==> src/rtl/main_decoder_pipe.sv <==
// Pipelined main decoder: combinational extend/regfile selects plus a registered ID/EX
// control bundle with valid/ready, stall/flush, illegal-op flagging and multi-cycle MUL occupancy.
module main_decoder_pipe #(
  parameter int ENABLE_MUL  = 1,
  parameter int MUL_LATENCY = 4
) (
  input  logic       clk,
  input  logic       reset_n,
  input  logic       id_valid,
  input  logic [1:0] Op,
  input  logic [5:0] Funct,
  input  logic [3:0] MulBits,
  input  logic       stall_e,
  input  logic       flush_e,
  output logic       id_ready,
  output logic [1:0] ImmSrcD,
  output logic [1:0] RegSrcD,
  output logic       BranchE,
  output logic       RegWE,
  output logic       MemWE,
  output logic       MemtoRegE,
  output logic       ALUSrcE,
  output logic       ALUOpE,
  output logic       MulE,
  output logic       ValidE,
  output logic       IllegalE,
  output logic       mul_busy
);

  localparam int CNT_W = $clog2(MUL_LATENCY + 1);

  typedef enum logic {IDLE, MUL_BUSY} state_t;

  typedef struct packed {
    logic branch;
    logic mem_to_reg;
    logic mem_w;
    logic alu_src;
    logic reg_w;
    logic alu_op;
    logic mul;
    logic valid;
    logic illegal;
  } ctrl_t;

  state_t             state_reg, state_next;
  logic [CNT_W-1:0]   cnt_reg, cnt_next;
  ctrl_t              ctrl_reg, ctrl_next;
  ctrl_t              dec;
  logic               is_mul;
  logic               accept;
  logic               unused_funct;

  // Funct[3:1] only matter to the ALU decoder, not to the main decoder.
  assign unused_funct = ^Funct[3:1];

  assign is_mul   = (ENABLE_MUL != 0) && (Op == 2'b00) && (Funct[5:4] == 2'b00) && (MulBits == 4'b1001);
  assign id_ready = (state_reg == IDLE) && !stall_e;
  assign accept   = id_valid && id_ready;
  assign mul_busy = (state_reg == MUL_BUSY);

  always_comb begin
    dec     = '0;
    ImmSrcD = 2'b00;
    RegSrcD = 2'b00;
    case (Op)
      2'b00: begin
        dec.reg_w   = 1'b1;
        dec.alu_src = Funct[5];
        dec.alu_op  = !is_mul;
        dec.mul     = is_mul;
      end
      2'b01: begin
        dec.alu_src = 1'b1;
        ImmSrcD     = 2'b01;
        if (Funct[0]) begin
          dec.mem_to_reg = 1'b1;
          dec.reg_w      = 1'b1;
        end else begin
          dec.mem_w = 1'b1;
          RegSrcD   = 2'b10;
        end
      end
      2'b10: begin
        dec.branch  = 1'b1;
        dec.alu_src = 1'b1;
        ImmSrcD     = 2'b10;
        RegSrcD     = 2'b01;
      end
      default: dec.illegal = 1'b1;
    endcase
    dec.valid = 1'b1;
  end

  // Priority: flush > stall > accept/bubble in IDLE > hold while MUL occupies ID/EX.
  always_comb begin
    state_next = state_reg;
    cnt_next   = cnt_reg;
    ctrl_next  = ctrl_reg;
    if (flush_e) begin
      state_next = IDLE;
      cnt_next   = '0;
      ctrl_next  = '0;
    end else if (!stall_e) begin
      if (state_reg == IDLE) begin
        ctrl_next = accept ? dec : '0;
        if (accept && dec.mul && (MUL_LATENCY > 1)) begin
          state_next = MUL_BUSY;
          cnt_next   = CNT_W'(MUL_LATENCY - 1);
        end
      end else if (cnt_reg <= CNT_W'(1)) begin
        state_next = IDLE;
        cnt_next   = '0;
      end else begin
        cnt_next = cnt_reg - CNT_W'(1);
      end
    end
  end

  always_ff @(posedge clk or negedge reset_n) begin
    if (!reset_n) begin
      state_reg <= IDLE;
      cnt_reg   <= '0;
      ctrl_reg  <= '0;
    end else begin
      state_reg <= state_next;
      cnt_reg   <= cnt_next;
      ctrl_reg  <= ctrl_next;
    end
  end

  assign BranchE   = ctrl_reg.branch;
  assign MemtoRegE = ctrl_reg.mem_to_reg;
  assign MemWE     = ctrl_reg.mem_w;
  assign ALUSrcE   = ctrl_reg.alu_src;
  assign RegWE     = ctrl_reg.reg_w;
  assign ALUOpE    = ctrl_reg.alu_op;
  assign MulE      = ctrl_reg.mul;
  assign ValidE    = ctrl_reg.valid;
  assign IllegalE  = ctrl_reg.illegal;

endmodule
==> config.mk <==
export PLATFORM = ihp-sg13g2
export DESIGN_NAME = main_decoder_pipe
export DESIGN_NICKNAME = d
export VERILOG_FILES = /design/src/rtl/main_decoder_pipe.sv
export SDC_FILE = /design/constraint.sdc
export NUM_CORES = 1
export LEC_CHECK = 0
export ABC_AREA = 1
export ABC_CLOCK_PERIOD_IN_PS = 1000
export BUFFER_PORTS_ARGS = -buffer_cell sg13g2_buf_1
export CORE_AREA = 20 20 83 86
export DETAILED_ROUTE_END_ITERATION = 7
export DIE_AREA = 0 0 103 106
export GPL_TIMING_DRIVEN = 0
export SLEW_MARGIN = 20
export SYNTH_ARGS = -nofsm -noshare
export SYNTH_HDL_FRONTEND = slang
export SYNTH_SLANG_ARGS = --single-unit
export TNS_END_PERCENT = 20
==> constraint.sdc <==
create_clock -name clk -period 1 [get_ports clk]
set_input_delay 0.3 -clock clk [delete_from_list [all_inputs] [get_ports clk]]
set_output_delay 0.3 -clock clk [all_outputs]
set_load 0.005 [all_outputs]
==> results of run 1 <==
## kinds of logic after synthesis
logic type | after synthesis | share of synthesized area
and+or+nand+nor | 50 | 0.3286
buffers and inverters | 18 | 0.08745
DFF | 13 | 0.4951
AOI/OAI and AO/OA | 12 | 0.08883
## stage by stage
stage	instances	TNS (ns)	utilization	total power, W	hold slack [ns]
floorplan	93	0	-	0.0008101	0.2744
global placement	121	-0.001293	0.3947	0.0008566	0.2772
detailed placement	123	-0.02296	0.3986	0.0008625	0.2808
CTS	127	0	0.4082	0.001016	0.3014
global route	127	0	0.4115	0.001053	0.3258
finish	127	0	0.4115	0.001009	0.2995
## placed cells by master, fill, tap and decap left out, drive strengths merged
cell	Yosys	layout
nand2b	2	2
nor2	15	15
buf	1	34
nand3	7	7
a22oi	1	1
and2	1	1
a21oi	2	2
inv	17	18
o21ai	8	8
nor3	3	3
a21o	1	1
dfrbpq	13	13
nand2	22	22
## layout make-up
| type | count | area, um2 |
|---|---|---|
| fill | 248 | 2221 |
| inverter | 17 | 105.2 |
| buffer | 1 | 7.258 |
| clock buffer | 3 | 27.22 |
| sequential | 13 | 636.9 |
| timing repair buffer | 30 | 219.5 |
| clock inverter | 1 | 5.443 |
| multi-input combinational | 62 | 551.6 |
## worst max-delay path by stage
stage	to	startpoint
2_1_floorplan	cnt_reg[1]	Op[0]
3_3_place_gp	RegSrcD[0]	Op[1]
3_5_place_dp	RegSrcD[0]	Op[1]
4_1_cts	RegSrcD[1]	Op[0]
5_1_grt	id_ready	mul_busy
6_report	RegSrcD[1]	Op[0]
## power by group
group / internal [W] / switching (W)
sequential: 0.000728 / 0.0000157
combinational: 0.0000417 / 0.0000648
clock: 0.0000631 / 0.0000958
## metal layers
metal / share of wire / up-vias / wire length, um / track usage
Metal1: - / 365 / - / -
Metal2: 0.56 / 268 / 1441 / 0.09517
Metal3: 0.42 / 9 / 1089 / 0.05201
Metal4: 0.015 / 0 / 39 / 0
Metal5: 0 / - / 0 / 0
## repair_timing
| item | 4_1_cts | 5_1_grt |
|---|---|---|
| pin swaps | 0 | 0 |
| setup endpoints to repair | 1 | 2 |
| resized for setup | 1 | 3 |
## worst reg2reg max path: cells and delay by family (launching register included)
kind	cells	stage delay, ns
AO/OA/AOI/OAI	1	0.06
AND/OR/NAND/NOR	3	0.35
flip-flops	1	0.25
buffers and inverters	1	0.08
==> summary.md, run 1 <==
| Metric | Value |
|---|---|
| Status | completed |
| Leakage | 143.0 nW |
| Via-to-Cell Ratio | roughly 5.1 |
| Final WL | 2570 um |
| Via count | 642 |
| PD cells | between 600 and 700 nW/um2 |
| WP depth | 4 |
| Tapcells | 0 |
| Top Family by Delay on Critical Path | buffers and inverters |
| Die height | ~110 um |
| RSZ-0062 raised after global routing | no |
| Sequential area share after synthesis | 0.4951 |
| Synthesized cell area | 1286 um2 |
| CTS tree | built |
| Crit path capture type | output pin |
| Most used cell, CP | buf_1 |
| Io pins | 32 |
| Synth cell count leaders | nand2_1, inv_1, dfrbpq_1 |
| Worst EP arrival | between 0.6 and 0.7 ns |
| Antenna Cells | 0 |
| CP Launch Type | input port |
| Post-DR wirelength/cell | roughly 20 um |
| CTS Sinks | 13 |
| HP Class | reg2reg |
| Hold Path Sink | ALUOpE |
| Max stage delay on crit path | ~0.11 ns |
| Largest cells by area after synthesis | dfrbpq_1, nand2_1, nor2_1 |
| Main synth FF type | dfrbpq_1 |
| Final Setup Violations | 0 |
| Layout overhead on the synthesized area | 20.73% |
| Post-DP HPWL | about 2200 um |
| Worst path cell trace | buf_1, inv_4, nor3_2, buf_1 |
| Most frequent cell after synthesis | nand2_1 |
| Nets | approximately 150 |
| Cell taking the most area after synthesis | dfrbpq_1 |
| Fin area | around 1600 um2 |
| GRT Overall Usage | 0.03516 |
| Post-synth cell types | 18 |
| Min Tclk post-route | 0.9408 ns |
| Crit Path Category | in2out |
| Max-cap viol count | 0 |
| Syn_nets | 110 |
| Fmax | ~1.1 GHz |
| Later-pin clock latency in the skew report | approximately 0.17 ns |
| Hold Startpoint | ALUOpE |
| CTS root buf | buf_2 |
| Pin count of the biggest net entering global routing | 9 |
| Worst reg2reg setup slack | ~0.14 ns |
| R2R depth | 5 |
| Drt first pass iters | 4 |
| Final Max Slew Viols | 0 |
| Final count of hold timing violations | 0 |
| DP Area | about 1500 um2 |
| Pins over their fanout limit | 0 |
| Seq cells post-synth | 13 |
| Vias in the first global route | a little over 700 |
| Rows | 16 |
| Htree depth | 1 |
| Port bufs | 28 |
| Syn Inst Count | a little over 90 |
| Share of layout cells above drive strength 1 | 0.1496 |
| DRC | 0 |
| Die X-Extent | ~100 um |
| Mean Syn Cell Area | 13.83 um2 |
| Buf/Inv on CP | 3 |
| Ys Warns | 1 |
| Core box area | between 3000 and 4000 um2 |
| Crit-path max FO | 3 |
| CP required | about 0.7 ns |
| Gr ovfl total | 0 |
| Fin crit share | 0.9408 |
| Hold depth | 2 |
| Hold_buf cts | 0 |
| Post CTS Setup Buffer Count | 0 |
| First-pass GRT wire length | approximately 4100 um |
| Number of flip-flops in the largest register | 3 |
| Clk_skew | 0.0005136 ns |
| CTS clk-pin slew, worst paths | roughly 0.070 ns |
| Max_slew headroom | 0.9088 |
| Starting DRT DRC Count | 30 |
| Clk buf depth | 2 |
| Reg2reg start | mul_busy |
| Antenna-violating nets left | 0 |
| Crit path max-delay cell type | buf_1 |
| Place WS | -0.02050 ns |
| Total die area | 10920 um2 |
| IR drop worst, VDD | just under 2000 uV |
| Crit Reg-Reg Endpoint | MemtoRegE |
| Routability cong. | between 0.5 and 0.6 |
| Initial Utilization | 0.3409 |
| Worst-Margin Slew | approximately 0.23 ns |
| Cts bufs inserted | 3 |
| Post-synth top area share | 0.4951 |
| Final setup margin | a little under 0.06 ns |
| Initial antenna violation count | 0 |
Note: power is estimated with default switching activity, not from simulation.
==> run 2, diff against run 1 <==
--- a/config.mk
+++ b/config.mk
@@ -9,6 +9,7 @@
 export ABC_CLOCK_PERIOD_IN_PS = 1000
 export BUFFER_PORTS_ARGS = -buffer_cell sg13g2_buf_1
 export CORE_AREA = 20 20 83 86
+export CTS_BUF_LIST = sg13g2_buf_4
 export DETAILED_ROUTE_END_ITERATION = 7
 export DIE_AREA = 0 0 103 106
 export GPL_TIMING_DRIVEN = 0
==> run 2 against run 1 <==
Against the previous run:
- clock skew about the same
- routed wire length down 0.89%
- critical path depth stayed put
- sequential power rose by 0.7%
- largest cell class unchanged
- maximum frequency is essentially flat
- clock power up 33%
- flip-flop and latch count is the same
- setup slack about the same
- cell area grew 1.1%
- global-route usage is 0.067 points lower
- core utilization increased by 0.43 points
- die area stayed put
==> summary.md, run 2 (synthesis results as in run 1) <==
| Metric | Value |
|---|---|
| IR drop worst, VDD | 1503 uV (was 1940 uV) |
| Hold Startpoint | ALUOpE (unchanged) |
| Io pins | 32 (unchanged) |
| Port bufs | 28 (unchanged) |
| Later-pin clock latency in the skew report | 0.17 ns (about the same) |
| Nets | 145 (unchanged) |
| Fin crit share | 0.9406 (was 0.9408) |
| Crit Path Category | in2out (unchanged) |
| Min Tclk post-route | 0.9406 ns (was 0.9408 ns) |
| Initial Utilization | 0.3409 (unchanged) |
| Post-DP HPWL | 2207 um (unchanged) |
| CP required | 0.70 ns (about the same) |
| Pin count of the biggest net entering global routing | 9 (unchanged) |
| PD cells | 680.1 nW/um2 (was 650.0 nW/um2) |
| Most common library cell in the layout ignoring fill and taps | buf_1 (unchanged) |
| Worst EP arrival | 0.64 ns (about the same) |
| Post-DR wirelength/cell | 20.06 um (was 20.24 um) |
| Pins over their fanout limit | 0 (unchanged) |
| Antenna Cells | 0 (unchanged) |
| Most frequent cells in the layout | buf_1, nand2_1, inv_1, dfrbpq_1, nor2_1 (unchanged) |
| Max Used Layer | Metal4 (unchanged) |
| CTS Sinks | 13 (unchanged) |
| Metal4 Wirelength | 29 um (was 39 um) |
| Vias in the first global route | 707 (was 706) |
| Hold_buf cts | 0 (unchanged) |
| Clock power frac | 0.199 (was 0.158) |
| Tapcells | 0 (unchanged) |
| Die X-Extent | 103 um (unchanged) |
| Gate power share | 0.100 (was 0.105) |
| First-pass GRT wire length | 4104 um (was 4132 um) |
| Final count of hold timing violations | 0 (unchanged) |
| Die height | 106 um (unchanged) |
| Wl on Metal2 | 1421 um (was 1441 um) |
| Cts bufs inserted | 3 (unchanged) |
| Via count | 644 (was 642) |
| Drt first pass iters | 4 (unchanged) |
| CP Launch Type | input port (unchanged) |
| Layout overhead on the synthesized area | 22.00% (was 20.73%) |
| Clk_skew | 0.0008581 ns (was 0.0005136 ns) |
| Worst-Margin Slew | 0.2304 ns (was 0.2286 ns) |
| Starting DRT DRC Count | 31 (was 30) |
| Switch share | 0.1680 (was 0.1746) |
| Routability cong. | 0.5333 (unchanged) |
| Final WL | 2547 um (was 2570 um) |
| CTS clk-pin slew, worst paths | 0.04 ns (was 0.07 ns) |
| FILL cells | 249 (was 248) |
| Final Max Slew Viols | 0 (unchanged) |
| Non-filler cells in the finished layout | 127 (unchanged) |
| Crit path capture type | output pin (unchanged) |
| Total die area | 10920 um2 (unchanged) |
| Via-to-Cell Ratio | 5.071 (was 5.055) |
| Gr ovfl total | 0 (unchanged) |
| Crit-path max FO | 3 (unchanged) |
| Number of flip-flops in the largest register | 3 (unchanged) |
| Antenna-violating nets left | 0 (unchanged) |
| RSZ-0062 raised after global routing | no (unchanged) |
| Metal3 wire length | 1096 um (was 1089 um) |
| Clk buf depth | 2 (unchanged) |
| Htree depth | 1 (unchanged) |
| Leakage | 141.9 nW (was 143.0 nW) |
| Max_slew headroom | 0.9081 (was 0.9088) |
| Rows | 16 (unchanged) |
| Reg power frac | 0.701 (was 0.737) |
| Core box area | 3774 um2 (unchanged) |
| Hold WS | 0.2924 ns (was 0.2995 ns) |
| Cell-internal power | 0.0008880 W (was 0.0008330 W) |
| Placed Cells | 123 (unchanged) |
| HP Class | reg2reg (unchanged) |
| Post CTS Setup Buffer Count | 0 (unchanged) |
| Max-cap viol count | 0 (unchanged) |
| Status | completed (unchanged) |
| Reg2reg start | mul_busy (unchanged) |
| DRC | 0 (unchanged) |
| CTS tree | built (unchanged) |
| CTS root buf | buf_4 (was buf_2) |
| GRT Overall Usage | 0.03449 (was 0.03516) |
| Worst Setup SP | Op[0] (unchanged) |
| Fmax | 1.063 GHz (about the same) |
| Initial antenna violation count | 0 (unchanged) |
| Final Setup Violations | 0 (unchanged) |
| Sw power | 0.0001793 W (was 0.0001763 W) |
| Share of layout cells above drive strength 1 | 0.1496 (unchanged) |
## run 2: cell count changes in the layout (fill, tap and decap cells not counted)
| cell | previous run | this run |
|---|---|---|
| buf_4 | 0 | 3 |
| buf_2 | 4 | 1 |
## run 2: critical path, cell delays in order
cell    delay (ns)
buf_1         0.11
inv_4         0.05
nor3_2        0.08
buf_1         0.10
## run 2: path summary, 6_finish.rpt
path | endpoint | slack [ns] | depth (start not counted)
max | RegSrcD[1] | 0.06 | 4
min | ALUOpE | 0.29 | 2
max in group asynchronous | ALUOpE | 0.40 | 2
min reg2reg | ALUOpE | 0.29 | 2
max reg2reg | MemtoRegE | 0.15 | 5
min in group asynchronous | IllegalE | 0.49 | 2
## run 2: power by group through the flow
stage                logic, W  clock network (W)  registers (W)
detailed placement   0.000105                  0       0.000757
finish               0.000106           0.000212       0.000749
CTS                  0.000106           0.000220       0.000748
global route         0.000121           0.000241       0.000751
floorplan           0.0000562                  0       0.000754
global placement     0.000100                  0       0.000756
## run 2: layer usage
layer | up-vias | track usage
Metal1 | 366 | -
Metal3 | 7 | 0.05201
Metal5 | - | 0
Metal2 | 271 | 0.09195
Metal4 | 0 | 0
## run 2: stage by stage
stage          setup WS (ns)    util  cell area (um2)   power, W   TNS [ns]
6_report             0.05940  0.4159             1569   0.001067          0
3_5_place_dp        -0.02050  0.3986             1504  0.0008625   -0.02296
5_1_grt              0.02661  0.4159             1569   0.001112          0
3_3_place_gp      -0.0007990  0.3947             1490  0.0008566  -0.001293
4_1_cts             0.005964  0.4125             1557   0.001074          0
2_1_floorplan         0.1781       -             1286  0.0008101          0
## run 2: timing repair
item,4_1_cts,5_1_grt
pin swaps,0,0
gates resized for setup,1,3
setup endpoints to repair,1,2
## run 2: final cells by class
cell class                      count  area (um2)  share of cell area
Inverter                           17       105.2             0.06705
Timing Repair Buffer               30       219.5              0.1399
Clock inverter                      1       5.443            0.003468
Multi-Input combinational cell     62       551.6              0.3514
Buffer                              1       7.258            0.004624
Sequential cell                    13       636.9              0.4058
Clock buffer                        3       43.55             0.02775
==> run 3, diff against run 2 <==
--- a/config.mk
+++ b/config.mk
@@ -13,6 +13,7 @@
 export DETAILED_ROUTE_END_ITERATION = 7
 export DIE_AREA = 0 0 103 106
 export GPL_TIMING_DRIVEN = 0
+export RECOVER_POWER = 50
 export SLEW_MARGIN = 20
 export SYNTH_ARGS = -nofsm -noshare
 export SYNTH_HDL_FRONTEND = slang
==> constraint.sdc (replaced) <==
create_clock -name clk -period 1 [get_ports clk]
set_input_delay 0.3 -clock clk [delete_from_list [all_inputs] [get_ports clk]]
set_output_delay 0.3 -clock clk [all_outputs]
set_load 0.1 [all_outputs]
==> run 3 against run 2 <==
Against the previous run:
- critical path depth stayed put
- highest routed layer unchanged
- core utilization is 3.8 points higher
- cell area is 9.0% higher
==> summary.md, run 3 (synthesis results as in run 1) <==
| Metric | Value |
|---|---|
| Die X-Extent | 103 um (unchanged) |
| Non-filler cells in the finished layout | 128 (was 127) |
| Max_slew headroom | 0.9052 (was 0.9081) |
| Place WS | -0.3393 ns (was -0.02050 ns) |
| CTS clk-pin slew, worst paths | 0.04 ns (about the same) |
| Htree depth | 1 (unchanged) |
| Routability cong. | 0.5088 (was 0.5333) |
| Share of layout cells above drive strength 1 | 0.2734 (was 0.1496) |
| CTS root buf | buf_4 (unchanged) |
| Placed Cells | 123 (unchanged) |
| Clk_skew | 0.004636 ns (was 0.0008581 ns) |
| Layout overhead on the synthesized area | 33.00% (was 22.00%) |
| CTS tree | built (unchanged) |
| Crit-path max FO | 4 (was 3) |
| Most frequent cells in the layout | nand2_1, inv_1, buf_1, dfrbpq_1 (was buf_1, nand2_1, inv_1, dfrbpq_1, nor2_1) |
| HP Class | reg2reg (unchanged) |
| Layout Utilization | 0.4534 (was 0.4159) |
| Gr ovfl total | 0 (unchanged) |
| RSZ-0062 raised after global routing | yes (was no) |
| Via-to-Cell Ratio | 5.031 (was 5.071) |
| Status | completed (unchanged) |
| Final Max Slew Viols | 0 (unchanged) |
| Nets | 146 (was 145) |
| Worst EP arrival | 0.70 ns (was 0.64 ns) |
| Rows | 16 (unchanged) |
| Fin crit share | 0.9964 (was 0.9406) |
| Antenna-violating nets left | 0 (unchanged) |
| Leakage | 137.8 nW (was 141.9 nW) |
| Min Tclk post-route | 0.9964 ns (was 0.9406 ns) |
| Total die area | 10920 um2 (unchanged) |
| Initial Utilization | 0.3409 (unchanged) |
| Post-DR wirelength/cell | 20.38 um (was 20.06 um) |
| GRT Overall Usage | 0.03603 (was 0.03449) |
| PD cells | 693.2 nW/um2 (was 680.1 nW/um2) |
| Starting DRT DRC Count | 22 (was 31) |
| DRC | 0 (unchanged) |
| Most common library cell in the layout ignoring fill and taps | nand2_1 (was buf_1) |
| Final Setup Violations | 0 (unchanged) |
| IR drop worst, VDD | 2801 uV (was 1503 uV) |
| Crit Path Category | in2out (unchanged) |
| Crit path capture type | output pin (unchanged) |
| Die height | 106 um (unchanged) |
| Later-pin clock latency in the skew report | 0.18 ns (was 0.17 ns) |
| First-pass GRT wire length | 4147 um (was 4104 um) |
| Initial antenna violation count | 0 (unchanged) |
| Via count | 644 (unchanged) |
| Antenna Cells | 0 (unchanged) |
| Vias in the first global route | 689 (was 707) |
| Pin count of the biggest net entering global routing | 9 (unchanged) |
| Tapcells | 0 (unchanged) |
| Port bufs | 28 (unchanged) |
| Fmax | 1.004 GHz (was 1.063 GHz) |
| Hold_buf cts | 0 (unchanged) |
| CP required | 0.70 ns (about the same) |
| CTS Sinks | 13 (unchanged) |
| Core box area | 3774 um2 (unchanged) |
| Drt first pass iters | 4 (unchanged) |
| CP Launch Type | input port (unchanged) |
| Worst-Margin Slew | 0.2377 ns (was 0.2304 ns) |
| Cts bufs inserted | 3 (unchanged) |
| Final setup margin | 0.003592 ns (was 0.05940 ns) |
| Final count of hold timing violations | 0 (unchanged) |
| Clk buf depth | 2 (unchanged) |
| Post-DP HPWL | 2135 um (was 2207 um) |
| Final WL | 2609 um (was 2547 um) |
| Io pins | 32 (unchanged) |
| Pins over their fanout limit | 0 (unchanged) |
| FILL cells | 240 (was 249) |
| Max-cap viol count | 0 (unchanged) |
| Number of flip-flops in the largest register | 3 (unchanged) |
==> run 3: metal layers <==
layer,vias to the layer above,global-route usage,wire [um]
Metal4,0,0,79
Metal3,7,0.05102,1083
Metal2,267,0.1007,1446
Metal1,370,-,-
Metal5,-,0,0
==> run 3: worst paths after layout <==
kind	from	end	slack, ns	depth (start not counted)
worst max-delay path	Op[1]	ImmSrcD[1]	0.004	4
min in group asynchronous	reset_n	IllegalE	0.48	2
worst min register to register	ALUOpE	ALUOpE	0.29	2
worst max register to register	mul_busy	BranchE	0.11	4
max in group asynchronous	reset_n	BranchE	0.39	2
worst min-delay path	ALUOpE	ALUOpE	0.29	2
==> run 3: timing repair <==
item,4_1_cts,5_1_grt
setup endpoints to repair,15,5
gates resized for setup,24,3
setup buffers,1,0
pin swaps,2,1
endpoints found under the hold margin,0,0
==> run 3: worst max-delay path, stage by stage <==
cell and delay [ns]:
buf_4 0.09, inv_8 0.03, nor2_2 0.08, buf_4 0.19
==> run 3: layout make-up <==
class,instances,area (um2),area share
clock buffers,3,43.55,0.02545
repair buffers,31,346.6,0.2025
flip-flops and latches,13,638.7,0.3733
clock inverters,1,5.443,0.003181
plain buffers,1,23.59,0.01379
inverters,17,112.5,0.06575
multi-input cells,62,540.7,0.3160
==> run 3: stage by stage <==
stage                     TNS (ns)  hold slack [ns]   power, W  instance area [um2]
after floorplan             -1.489           0.2869  0.0008978                 1332
after global placement      -1.251           0.2768  0.0009460                 1535
after detailed placement    -1.289           0.2805  0.0009503                 1550
after CTS                 -0.01338           0.2962   0.001181                 1682
after global routing      -0.05436           0.3126   0.001220                 1711
final                            0           0.2917   0.001186                 1711
==> run 3: report_power, final <==
group,switching (W),internal [W]
logic,0.000147,0.0000678
clock network,0.000110,0.000114
registers,0.0000144,0.000733
total,0.000271,0.000915
